### src/rtl/usb_hid_pkg.sv
// Shared types and constants for the HID boot-keyboard report receiver.
package usb_hid_pkg;

  localparam int REPORT_LEN = 8;
  localparam int NKEYS      = 6;

  localparam logic [7:0] KEY_ERR_ROLLOVER = 8'h01;

  // Six keycode slots of a boot-keyboard report (bytes 2..7).
  typedef logic [NKEYS-1:0][7:0] keybuf_t;

  typedef enum logic [2:0] {
    ST_IDLE,
    ST_REL_SCAN,
    ST_PRS_SCAN,
    ST_EMIT_REL,
    ST_EMIT_PRS
  } kbd_state_e;

endpackage

### src/rtl/usb_hid_key_match.sv
// Combinational membership test: is code present anywhere in keys?
module usb_hid_key_match
  import usb_hid_pkg::*;
(
  input  logic [7:0] code,
  input  keybuf_t    keys,
  output logic       found
);

  // Compare the code against every slot of the buffer.
  always_comb begin
    found = 1'b0;
    for (int k = 0; k < NKEYS; k++) begin
      if (keys[k] == code) found = 1'b1;
    end
  end

endmodule

### src/rtl/usb_hid_kbd_report_rx.sv
// HID boot-keyboard report receiver: assembles 8-byte reports from the OUT
// endpoint byte stream, diffs them against the previous report and emits one
// press/release event per changed keycode (releases first, ascending index).
module usb_hid_kbd_report_rx
  import usb_hid_pkg::*;
#(
  parameter logic [15:0] GAP_TIMEOUT = 16'd1000
) (
  input  logic       clk,
  input  logic       rstn,
  input  logic       usb_rstn,
  input  logic [7:0] out_data,
  input  logic       out_valid,
  output logic       evt_valid,
  input  logic       evt_ready,
  output logic       evt_press,
  output logic [7:0] evt_code,
  output logic [7:0] modifiers,
  output logic       err_frag,
  output logic       err_overrun,
  output logic       err_rollover
);

  kbd_state_e  state, state_n;
  logic [2:0]  cnt;
  logic [15:0] gap;
  logic [7:0]  asm_mod;
  keybuf_t     asm_keys, done_keys;
  logic [7:0]  pend_mod;
  keybuf_t     pend_keys;
  logic        pend_full;
  keybuf_t     cur, prev;
  logic [2:0]  idx, idx_n;

  logic        rpt_done, pend_ro, pend_take, hs, idx_last;
  logic [7:0]  prev_key, cur_key;
  logic        rel_found, prs_found, rel_dup, prs_dup, rel_hit, prs_hit;
  logic        take_commit, take_drop, prev_load;
  logic        evt_set, evt_set_press, evt_clr;
  logic [7:0]  evt_set_code;

  assign rpt_done  = out_valid && (cnt == 3'(REPORT_LEN - 1));
  assign hs        = evt_valid && evt_ready;
  assign idx_last  = (idx == 3'(NKEYS - 1));
  assign prev_key  = prev[idx];
  assign cur_key   = cur[idx];
  assign pend_take = take_commit || take_drop;

  // A released key must be absent from the new report, a pressed key absent from the old one.
  usb_hid_key_match u_rel_match (.code(prev_key), .keys(cur),  .found(rel_found));
  usb_hid_key_match u_prs_match (.code(cur_key),  .keys(prev), .found(prs_found));

  // Final byte goes straight into the slot; rollover detection; duplicate suppression.
  always_comb begin
    done_keys    = asm_keys;
    done_keys[5] = out_data;
    pend_ro      = 1'b1;
    rel_dup      = 1'b0;
    prs_dup      = 1'b0;
    for (int j = 0; j < NKEYS; j++) begin
      if (pend_keys[j] != KEY_ERR_ROLLOVER) pend_ro = 1'b0;
      if (3'(j) < idx) begin
        if (prev[j] == prev_key) rel_dup = 1'b1;
        if (cur[j] == cur_key)   prs_dup = 1'b1;
      end
    end
    rel_hit = (prev_key != 8'h00) && !rel_found && !rel_dup;
    prs_hit = (cur_key != 8'h00) && !prs_found && !prs_dup;
  end

  // Byte assembly with inter-byte gap timeout.
  always_ff @(posedge clk or negedge rstn) begin
    if (!rstn) begin
      cnt <= '0; gap <= '0; asm_mod <= '0; asm_keys <= '0; err_frag <= 1'b0;
    end else if (!usb_rstn) begin
      cnt <= '0; gap <= '0; asm_mod <= '0; asm_keys <= '0; err_frag <= 1'b0;
    end else begin
      err_frag <= 1'b0;
      if (out_valid) begin
        gap <= '0;
        cnt <= cnt + 3'd1;
        if (cnt == 3'd0) asm_mod <= out_data;
        else if (cnt != 3'd1) asm_keys[cnt - 3'd2] <= out_data;
      end else if (cnt != 3'd0) begin
        if (gap == GAP_TIMEOUT) begin
          cnt      <= '0;
          gap      <= '0;
          err_frag <= 1'b1;
        end else begin
          gap <= gap + 16'd1;
        end
      end
    end
  end

  // FSM state register.
  always_ff @(posedge clk or negedge rstn) begin
    if (!rstn) state <= ST_IDLE;
    else if (!usb_rstn) state <= ST_IDLE;
    else state <= state_n;
  end

  // FSM next state and datapath controls.
  always_comb begin
    state_n       = state;
    idx_n         = idx;
    take_commit   = 1'b0;
    take_drop     = 1'b0;
    prev_load     = 1'b0;
    evt_set       = 1'b0;
    evt_set_press = 1'b0;
    evt_set_code  = 8'h00;
    evt_clr       = 1'b0;
    case (state)
      ST_IDLE: begin
        if (pend_full) begin
          if (pend_ro) take_drop = 1'b1;
          else begin
            take_commit = 1'b1;
            idx_n       = '0;
            state_n     = ST_REL_SCAN;
          end
        end
      end
      ST_REL_SCAN: begin
        if (rel_hit) begin
          evt_set      = 1'b1;
          evt_set_code = prev_key;
          state_n      = ST_EMIT_REL;
        end else if (idx_last) begin
          idx_n   = '0;
          state_n = ST_PRS_SCAN;
        end else idx_n = idx + 3'd1;
      end
      ST_PRS_SCAN: begin
        if (prs_hit) begin
          evt_set       = 1'b1;
          evt_set_press = 1'b1;
          evt_set_code  = cur_key;
          state_n       = ST_EMIT_PRS;
        end else if (idx_last) begin
          idx_n     = '0;
          prev_load = 1'b1;
          state_n   = ST_IDLE;
        end else idx_n = idx + 3'd1;
      end
      ST_EMIT_REL: begin
        if (hs) begin
          evt_clr = 1'b1;
          if (idx_last) begin
            idx_n   = '0;
            state_n = ST_PRS_SCAN;
          end else begin
            idx_n   = idx + 3'd1;
            state_n = ST_REL_SCAN;
          end
        end
      end
      ST_EMIT_PRS: begin
        if (hs) begin
          evt_clr = 1'b1;
          if (idx_last) begin
            idx_n     = '0;
            prev_load = 1'b1;
            state_n   = ST_IDLE;
          end else begin
            idx_n   = idx + 3'd1;
            state_n = ST_PRS_SCAN;
          end
        end
      end
      default: state_n = ST_IDLE;
    endcase
  end

  // Pending slot, key buffers, event register and overrun/rollover pulses.
  always_ff @(posedge clk or negedge rstn) begin
    if (!rstn) begin
      pend_mod <= '0; pend_keys <= '0; pend_full <= 1'b0; cur <= '0; prev <= '0;
      modifiers <= '0; idx <= '0; evt_valid <= 1'b0; evt_press <= 1'b0; evt_code <= '0;
      err_overrun <= 1'b0; err_rollover <= 1'b0;
    end else if (!usb_rstn) begin
      pend_mod <= '0; pend_keys <= '0; pend_full <= 1'b0; cur <= '0; prev <= '0;
      modifiers <= '0; idx <= '0; evt_valid <= 1'b0; evt_press <= 1'b0; evt_code <= '0;
      err_overrun <= 1'b0; err_rollover <= 1'b0;
    end else begin
      err_overrun  <= 1'b0;
      err_rollover <= take_drop;
      // A report completing while the slot is being taken is not an overrun.
      if (rpt_done) begin
        pend_mod    <= asm_mod;
        pend_keys   <= done_keys;
        pend_full   <= 1'b1;
        err_overrun <= pend_full && !pend_take;
      end else if (pend_take) begin
        pend_full <= 1'b0;
      end
      if (take_commit) begin
        cur       <= pend_keys;
        modifiers <= pend_mod;
      end
      if (prev_load) prev <= cur;
      idx <= idx_n;
      if (evt_set) begin
        evt_valid <= 1'b1;
        evt_press <= evt_set_press;
        evt_code  <= evt_set_code;
      end else if (evt_clr) begin
        evt_valid <= 1'b0;
      end
    end
  end

endmodule

### config.mk
export PLATFORM = asap7
export DESIGN_NAME = usb_hid_kbd_report_rx
export DESIGN_NICKNAME = d
export VERILOG_FILES = /design/src/rtl/usb_hid_pkg.sv /design/src/rtl/usb_hid_key_match.sv /design/src/rtl/usb_hid_kbd_report_rx.sv
export SDC_FILE = /design/constraint.sdc
export NUM_CORES = 1
export LEC_CHECK = 0
export ABC_AREA = 1
export BUFFER_PORTS_ARGS = -buffer_cell BUFx2_ASAP7_75t_R
export CORE_MARGIN = 1
export CORE_UTILIZATION = 45
export CORNER = BC
export DETAILED_ROUTE_END_ITERATION = 12
export GPL_TIMING_DRIVEN = 0
export PLACE_DENSITY = 0.6
export SETUP_SLACK_MARGIN = 5.0
export SYNTH_ARGS = -nofsm -noshare
export SYNTH_HDL_FRONTEND = slang
export SYNTH_HIERARCHICAL = 1
export SYNTH_MINIMUM_KEEP_SIZE = 0
export SYNTH_SLANG_ARGS = --single-unit
### constraint.sdc
# times in ps, capacitances in fF
create_clock -name clk -period 520 [get_ports clk]
set_input_delay 104 -clock clk [delete_from_list [all_inputs] [get_ports clk]]
set_output_delay 104 -clock clk [all_outputs]
set_load 2 [all_outputs]
# [Word level (Yosys, flattened, before mapping)]
# Index checks and enable logic that the tools add are counted.
[totals] regBits=255 latchBits=0 mem_bits_rw=0 romBits=0 input_bits=13 out_inout_bits=21 word_cells=266 mem_count=0
[op_classes] add_sub_neg=4 multipliers=0 div_mod_pow=0 n_lt_le_gt_ge=9 eq_ne=60 n_shift=0 n_mux=130 n_bitwise=0 n_reduce_logical=25
[op_table] cell="48-bit 2-to-1 mux" count=10
[op_table] cell="8-bit == test" count=24
[op_table] cell="8-bit 2-to-1 mux" count=14
[op_table] cell="1-bit 2-to-1 mux" count=71
[op_table] cell="16-bit 2-to-1 mux" count=4
[op_table] cell="3-bit 2-to-1 mux" count=20
[op_table] cell="8-bit binary-select mux with 3-bit select" count=2
[op_table] cell="48-bit bitwise mux" count=1
[op_table] cell="8-bit by 1-bit != test with 1-bit output (second input constant)" count=6
[op_table] cell="8-bit demux with 3-bit select" count=1
[op_table] cell="3-bit != test (second input constant)" count=6
[op_table] cell="16-bit by 1-bit adder with 16-bit output (second input constant)" count=1
[op_table] cell="16-bit by 10-bit == test with 1-bit output (second input constant)" count=1
[op_table] cell="8-bit case mux with 2 select lines" count=1
[op_table] cell="8-bit nonzero test" count=2
[op_table] cell="3-bit by 1-bit != test with 1-bit output (second input constant)" count=5
[op_table] cell="3-bit case mux with 5 select lines" count=1
[op_table] cell="2-bit by 1-bit != test with 1-bit output (second input constant)" count=7
[op_table] cell="3-bit case mux with 4 select lines" count=1
[op_table] cell="6-bit AND reduction" count=2
[op_table] cell="3-bit == test (second input constant)" count=3
[op_table] cell="1-bit logical AND" count=8
[op_table] cell="3-bit by 4-bit less-than comparator with 1-bit output (second input constant)" count=2
[op_table] cell="4-bit != test (second input constant)" count=2
[op_table] cell="other kinds (20)" count=33

# [Depth between registers and ports, before layout]
[logic_depth] depth_word=21 ltp_mapped=25 ltp_nobuf=21

# [By module]
# The synthesis kept the hierarchy.
[by_module_without_submodules] module="usb_hid_kbd_report_rx" n_inst=1 cells_per_inst=1734 area_each_um2=229.504 seq_area_each_um2=93.633
[by_module_without_submodules] module="usb_hid_key_match" n_inst=2 cells_per_inst=102 area_each_um2=13.078 seq_area_each_um2=0.000

# [Worst setup path after synthesis]
# OpenSTA, ideal clock, no wires.
[synth_timing] path_type="reg-to-reg" start="register idx[2]" end="register prev[2] (netlist bit)" setup_time_ps=14.6 arrival_ps=388.3 required_ps=505.4 slack_ps=117.0 path_stages_with_launch=23 n_path_buf=4 period_less_slack_ps=403.0 path_cell_list="DFFASRHQNx1 > BUFx3 > INVx2 > AOI21x1 > NOR2x1 > INVx1 > BUFx6f > XOR2x2 > NOR2x1 > NAND2x1 > NOR2x1 > NOR2x1 > NAND3x1 > INVx1 > OAI21x1 > AOI21x1 > NAND2x1 > OAI21x1 > INVx1 > OAI21x1 > BUFx6f > BUFx6f > OA21x2"
[synth_via] elab_cells_between_ends=49 cone_classes="order compare: 6; eq/ne: 14; mux: 24; reduce/logical: 5"
[synth_rtl] item="from (decl)" line_no="usb_hid_kbd_report_rx.sv:33" text="logic [2:0] idx, idx_n;"
[synth_rtl] item="from (signal assigned)" line_no="usb_hid_kbd_report_rx.sv:203" text="idx <= idx_n;"
[synth_rtl] item="8-bit binary-select mux with 3-bit select (*)" line_no="usb_hid_kbd_report_rx.sv:46" text="assign cur_key = cur[idx];"
[synth_rtl] item="8-bit 2-to-1 mux (implied by the code) (*)" line_no="usb_hid_kbd_report_rx.sv:46"
[synth_rtl] item="named net cur_key[7]" line_no="usb_hid_kbd_report_rx.sv:36" text="logic [7:0] prev_key, cur_key;"
[synth_rtl] item="8-bit == test" line_no="usb_hid_key_match.sv:14" text="if (keys[k] == code) found = 1'b1;"
[synth_rtl] item="1-bit 2-to-1 mux (5 in a row)" line_no="usb_hid_key_match.sv:14"
[synth_rtl] item="1-bit 2-to-1 mux (*)" line_no="usb_hid_key_match.sv:14"
[synth_rtl] item="named net prs_found" line_no="usb_hid_kbd_report_rx.sv:37" text="logic rel_found, prs_found, rel_dup, prs_dup, rel_hit, prs_hit;"
[synth_rtl] item="1-bit zero test (*)" line_no="usb_hid_kbd_report_rx.sv:68" text="prs_hit = (cur_key != 8'h00) && !prs_found && !prs_dup;"
[synth_rtl] item="1-bit logical AND (*) (2 in a row)" line_no="usb_hid_kbd_report_rx.sv:68"
[synth_rtl] item="1-bit 2-to-1 mux (*)" line_no="usb_hid_kbd_report_rx.sv:136" text="if (prs_hit) begin"
[synth_rtl] item="1-bit case mux with 2 select lines (*)" line_no="usb_hid_kbd_report_rx.sv:114" text="case (state)"
[synth_rtl] item="2-bit by 1-bit != test with 1-bit output (no source line) (*)"
[synth_rtl] item="to (signal assigned)" line_no="usb_hid_kbd_report_rx.sv:202" text="if (prev_load) prev <= cur;"
[synth_rtl] item="to (decl)" line_no="usb_hid_kbd_report_rx.sv:32" text="keybuf_t cur, prev;"
# The timed path passes the listed nets; every way through them passes the cells marked *. The select of a mux whose other input is x is not followed.
# A chain may end at the register's enable or synchronous reset.

# [Worst setup path after layout]
[layout_timing] start="register idx[2]" end="register prev[29] (netlist bit)"
# Same word-level chain as after synthesis.

==> results.json <==
{
  "status": "finished clean",
  "r2r-start": "idx[2]$_DFFE_PN0P_",
  "relSlewSlack_pct": 55.2,
  "cellLeakagePower_nw": 153,
  "dieArea_um2": 667,
  "grt_pass1_wl_um": 9390,
  "pre_cts_ws_ps": 29.5,
  "regToRegSetupSlack_ps": 15,
  "track_usage_pct": 11.5,
  "p_switching_mw": 1.28,
  "pin_count": 34,
  "crit_arrival_ps": 554,
  "rsz0062_at_grt": "false",
  "ys_seq_area_share_pct": 36.6,
  "hp-start": "evt_press$_DFFE_PN0P_",
  "syn_area_um2": 256,
  "synth_area_leader_cell": "DFFASRHQNx1",
  "grt.overflow.total": 0,
  "gp_congestion": 0.586,
  "vias": 17600,
  "row_count": 87,
  "cts_tree": "done",
  "cts_buffers": 15,
  "drt-initial-drc-count": 273,
  "synthAdderAreaFrac_pct": 0,
  "netlist_instances": 1938,
  "crit_type": "flop to flop",
  "reg2regPathDepth": 22,
  "worstMarginPinSlew_ps": 143,
  "intPower_mw": 1.62,
  "first_global_vias": 15600,
  "max-cap-violations": 0,
  "grt_max_degree": 92,
  "post-cts-setup-buffer-count": 0,
  "vdd_drop_max_uv": 3110,
  "crit_fanout": 10,
  "fin_crit_sh_pct": 97.1,
  "viasPerCell": 7.26,
  "core_um2": 558,
  "slew_viol_final": 0,
  "finalSetupTns_ps": 0,
  "cts_hold_buf": 0,
  "final-hold-violation-count": 0,
  "cp-start-kind": "flop",
  "clock-root-buffer": "BUFx8",
  "clock_latency_ps": 68,
  "hold_ws_ps": 38.4,
  "synth-xor-area-share_pct": 9.33,
  "start_util_pct": 45.8,
  "final_nets": 2250,
  "layout_setup_ws_ps": 14.9,
  "hold_end": "evt_press$_DFFE_PN0P_",
  "ys_top_cells_by_area": "DFFASRHQNx1 37%, NOR2x1 9.6%, XOR2x2 8.0%, NAND2x1 7.5%, INVx1 5.1%",
  "syn_to_final_growth_pct": 10.0,
  "yosys_warnings": 34,
  "r2r-end": "prev[29]$_DFFE_PN0P_",
  "htree_num_levels": 1,
  "first_pass_iters": 4,
  "synth_cell_types": 39,
  "die_w_um": 25.8,
  "p_sw_share_pct": 44.1,
  "end_kind": "flop",
  "wl_per_cell_um": 2.67,
  "clock_skew_ps": 7.64,
  "synth-seq-cells": 247,
  "synth_compound_area_share_pct": 17.7,
  "fill_cells": 3050,
  "required_ps": 569,
  "hpwl_um": 5230,
  "cts_resized": 0,
  "path_clk_slew_ps": 13,
  "hp-class": "flop to flop",
  "power_frac_seq_pct": 21.8,
  "synth-simple-area-share_pct": 27.0,
  "antenna_cells": 0,
  "yosysTopAreaCellShare_pct": 36.6,
  "die_h_um": 25.8,
  "avgSynthCellArea_um2": 0.132,
  "drive_gt1_share_pct": 19.1,
  "period_minus_slack_ps": 505,
  "power_frac_comb_pct": 58.4,
  "synth_comb_area_leader": "simple AND/OR/NAND/NOR gates",
  "drc": 0,
  "power.density_nw_per_um2": 10300,
  "detail-route-antenna-nets": 0,
  "wirelength_um": 6450,
  "clk_path_buf_depth": 3,
  "hold_path_depth": 1,
  "cts.sinks": 247,
  "clkPwrFrac_pct": 19.8,
  "fmax_mhz": 1980,
  "setup_viol": 0,
  "portBuffers": 33
}
==> area by class of cell <==
type                    instances  area, µm²  area share [%]
plain buffers                  99       10.2            3.62
clock buffers                  22       5.67            2.02
clock inverters                 4      0.642           0.228
inverters                     309       13.7            4.87
multi-input cells            1282        138            49.1
flip-flops and latches        247       93.6            33.3
well taps                     174       5.07            1.80
tie cells                     247       10.8            3.84
repair buffers                 36       3.41            1.21
==> cells in the final DEF, fill, tap and decap left out, types with 2 or more instances in the layout <==
| cell type | n |
|---|---|
| BUFx2 | 88 |
| AND2x2 | 45 |
| XOR2x1 | 19 |
| AND3x4 | 3 |
| BUFx12f | 2 |
| BUFx16f | 15 |
| BUFx12 | 3 |
| AO21x1 | 98 |
| AND4x1 | 9 |
| BUFx4f | 2 |
| AND3x1 | 93 |
| OA211x2 | 3 |
| INVx2 | 6 |
| AO32x1 | 21 |
| OR4x1 | 2 |
| NOR3x1 | 9 |
| AOI21x1 | 47 |
| BUFx8 | 6 |
| TIEHIx1 | 247 |
| INVx4 | 2 |
| NAND2x2 | 11 |
| BUFx6f | 32 |
| OR2x2 | 2 |
| DFFASRHQNx1 | 247 |
| BUFx3 | 6 |
| BUFx5 | 2 |
| XOR2x2 | 128 |
| INVx1 | 301 |
| AOI22x1 | 6 |
| AO22x1 | 72 |
| OR3x1 | 2 |
| NAND3x1 | 31 |
| NOR2x2 | 9 |
| NAND2x1 | 218 |
| AOI211x1 | 7 |
| AND5x1 | 11 |
| NOR2x1 | 280 |
| OA21x2 | 54 |
| OAI21x1 | 97 |
| AND3x2 | 4 |
==> registers in the layout (all words and copies together) (netlist names) <==
name	flops
asm_keys	40
asm_mod	8
cnt	3
cur	48
err_frag	1
err_overrun	1
err_rollover	1
evt_code	8
evt_press	1
evt_valid	1
gap	16
idx	3
modifiers	8
pend_full	1
pend_keys	48
pend_mod	8
prev	48
state	3
==> worst max path at each step <==
| stage | slack (ps) | from | cells past startpoint | end |
|---|---|---|---|---|
| after floorplan | 117 | idx[2]$_DFFE_PN0P_ | 22 | prev[2]$_DFFE_PN0P_ |
| after global placement | 29 | idx[2]$_DFFE_PN0P_ | 22 | prev[38]$_DFFE_PN0P_ |
| after detailed placement | 29 | idx[2]$_DFFE_PN0P_ | 22 | prev[38]$_DFFE_PN0P_ |
| after CTS | 28 | idx[2]$_DFFE_PN0P_ | 22 | prev[28]$_DFFE_PN0P_ |
| after global routing | 13 | idx[2]$_DFFE_PN0P_ | 22 | prev[27]$_DFFE_PN0P_ |
| final | 15 | idx[2]$_DFFE_PN0P_ | 22 | prev[29]$_DFFE_PN0P_ |
==> per-layer routing <==
layer | GRT usage [%] | routed length [µm] | vias to the layer above
M3 | 26.8 | 3540 | 824
M6 | 0 | 0 | 0
M5 | 1.49 | 104 | 0
M1 | - | - | 6472
M4 | 1.41 | 407 | 76
M7 | 0 | 0 | -
M2 | 25.4 | 2400 | 10200
==> stage by stage <==
| stage | cell area, µm² | total power [mW] | instances | util [%] |
|---|---|---|---|---|
| finish | 281 | 2.89 | 2420 | 50.4 |
| global route | 281 | 2.99 | 2420 | 50.4 |
| CTS | 281 | 2.90 | 2420 | 50.4 |
| detailed placement | 275 | 2.33 | 2394 | 49.3 |
| global placement | 274 | 2.32 | 2391 | 49.1 |
| floorplan | 266 | 2.10 | 2184 | - |
==> power by group through the flow <==
stage | clock (mW) | combinational [mW] | sequential, mW
floorplan | 0 | 1.48 | 0.624
global placement | 0 | 1.67 | 0.645
detailed placement | 0 | 1.69 | 0.642
CTS | 0.579 | 1.69 | 0.632
global route | 0.599 | 1.75 | 0.635
finish | 0.573 | 1.69 | 0.631
==> cell families (layout without fill, tap and decap cells) <==
logic type	count (synthesis)	in the layout
DFF	247	247
AOI/OAI and AO/OA	405	405
xor gates and xnor gates	147	147
buffers and inverters	408	470
and+or+nand+nor	730	730
other	1	247
==> worst max-delay path, stage by stage (launching register included) <==
cell         delay, ps
DFFASRHQNx1         54
BUFx3               31
INVx2               30
AOI21x1             35
NOR2x2              29
INVx1               25
BUFx6f              20
XOR2x2              26
NOR2x1               8
NAND2x1             11
NOR2x1              12
NOR2x1              11
NAND3x1              7
INVx1               13
OAI21x1             13
AOI21x1             15
NAND2x1             14
OAI21x1             16
INVx1                9
OAI21x1             25
BUFx6f              25
BUFx6f              19
OA21x2              17
==> cell usage after synthesis <==
master	count
NAND3x1	31
AOI22x1	6
INVx1	301
AO22x1	72
AND3x1	93
BUFx2	55
OR2x2	2
NOR3x1	9
AND4x1	9
AND3x4	3
NAND2x1	218
AOI211x1	7
OR4x1	2
NOR2x1	280
AND5x1	11
BUFx4f	2
OA21x2	54
DFFASRHQNx1	247
AO21x1	98
XOR2x1	19
BUFx3	6
NOR2x2	9
NAND2x2	11
AND2x2	45
AO32x1	21
INVx4	2
OAI21x1	97
BUFx6f	32
BUFx12f	2
INVx2	6
BUFx4	1
AND3x2	4
OA211x2	3
AOI21x1	47
BUFx5	1
NOR3x2	1
OR3x1	2
TIEHIx1	1
XOR2x2	128
Power figures use the tool's default switching activity.
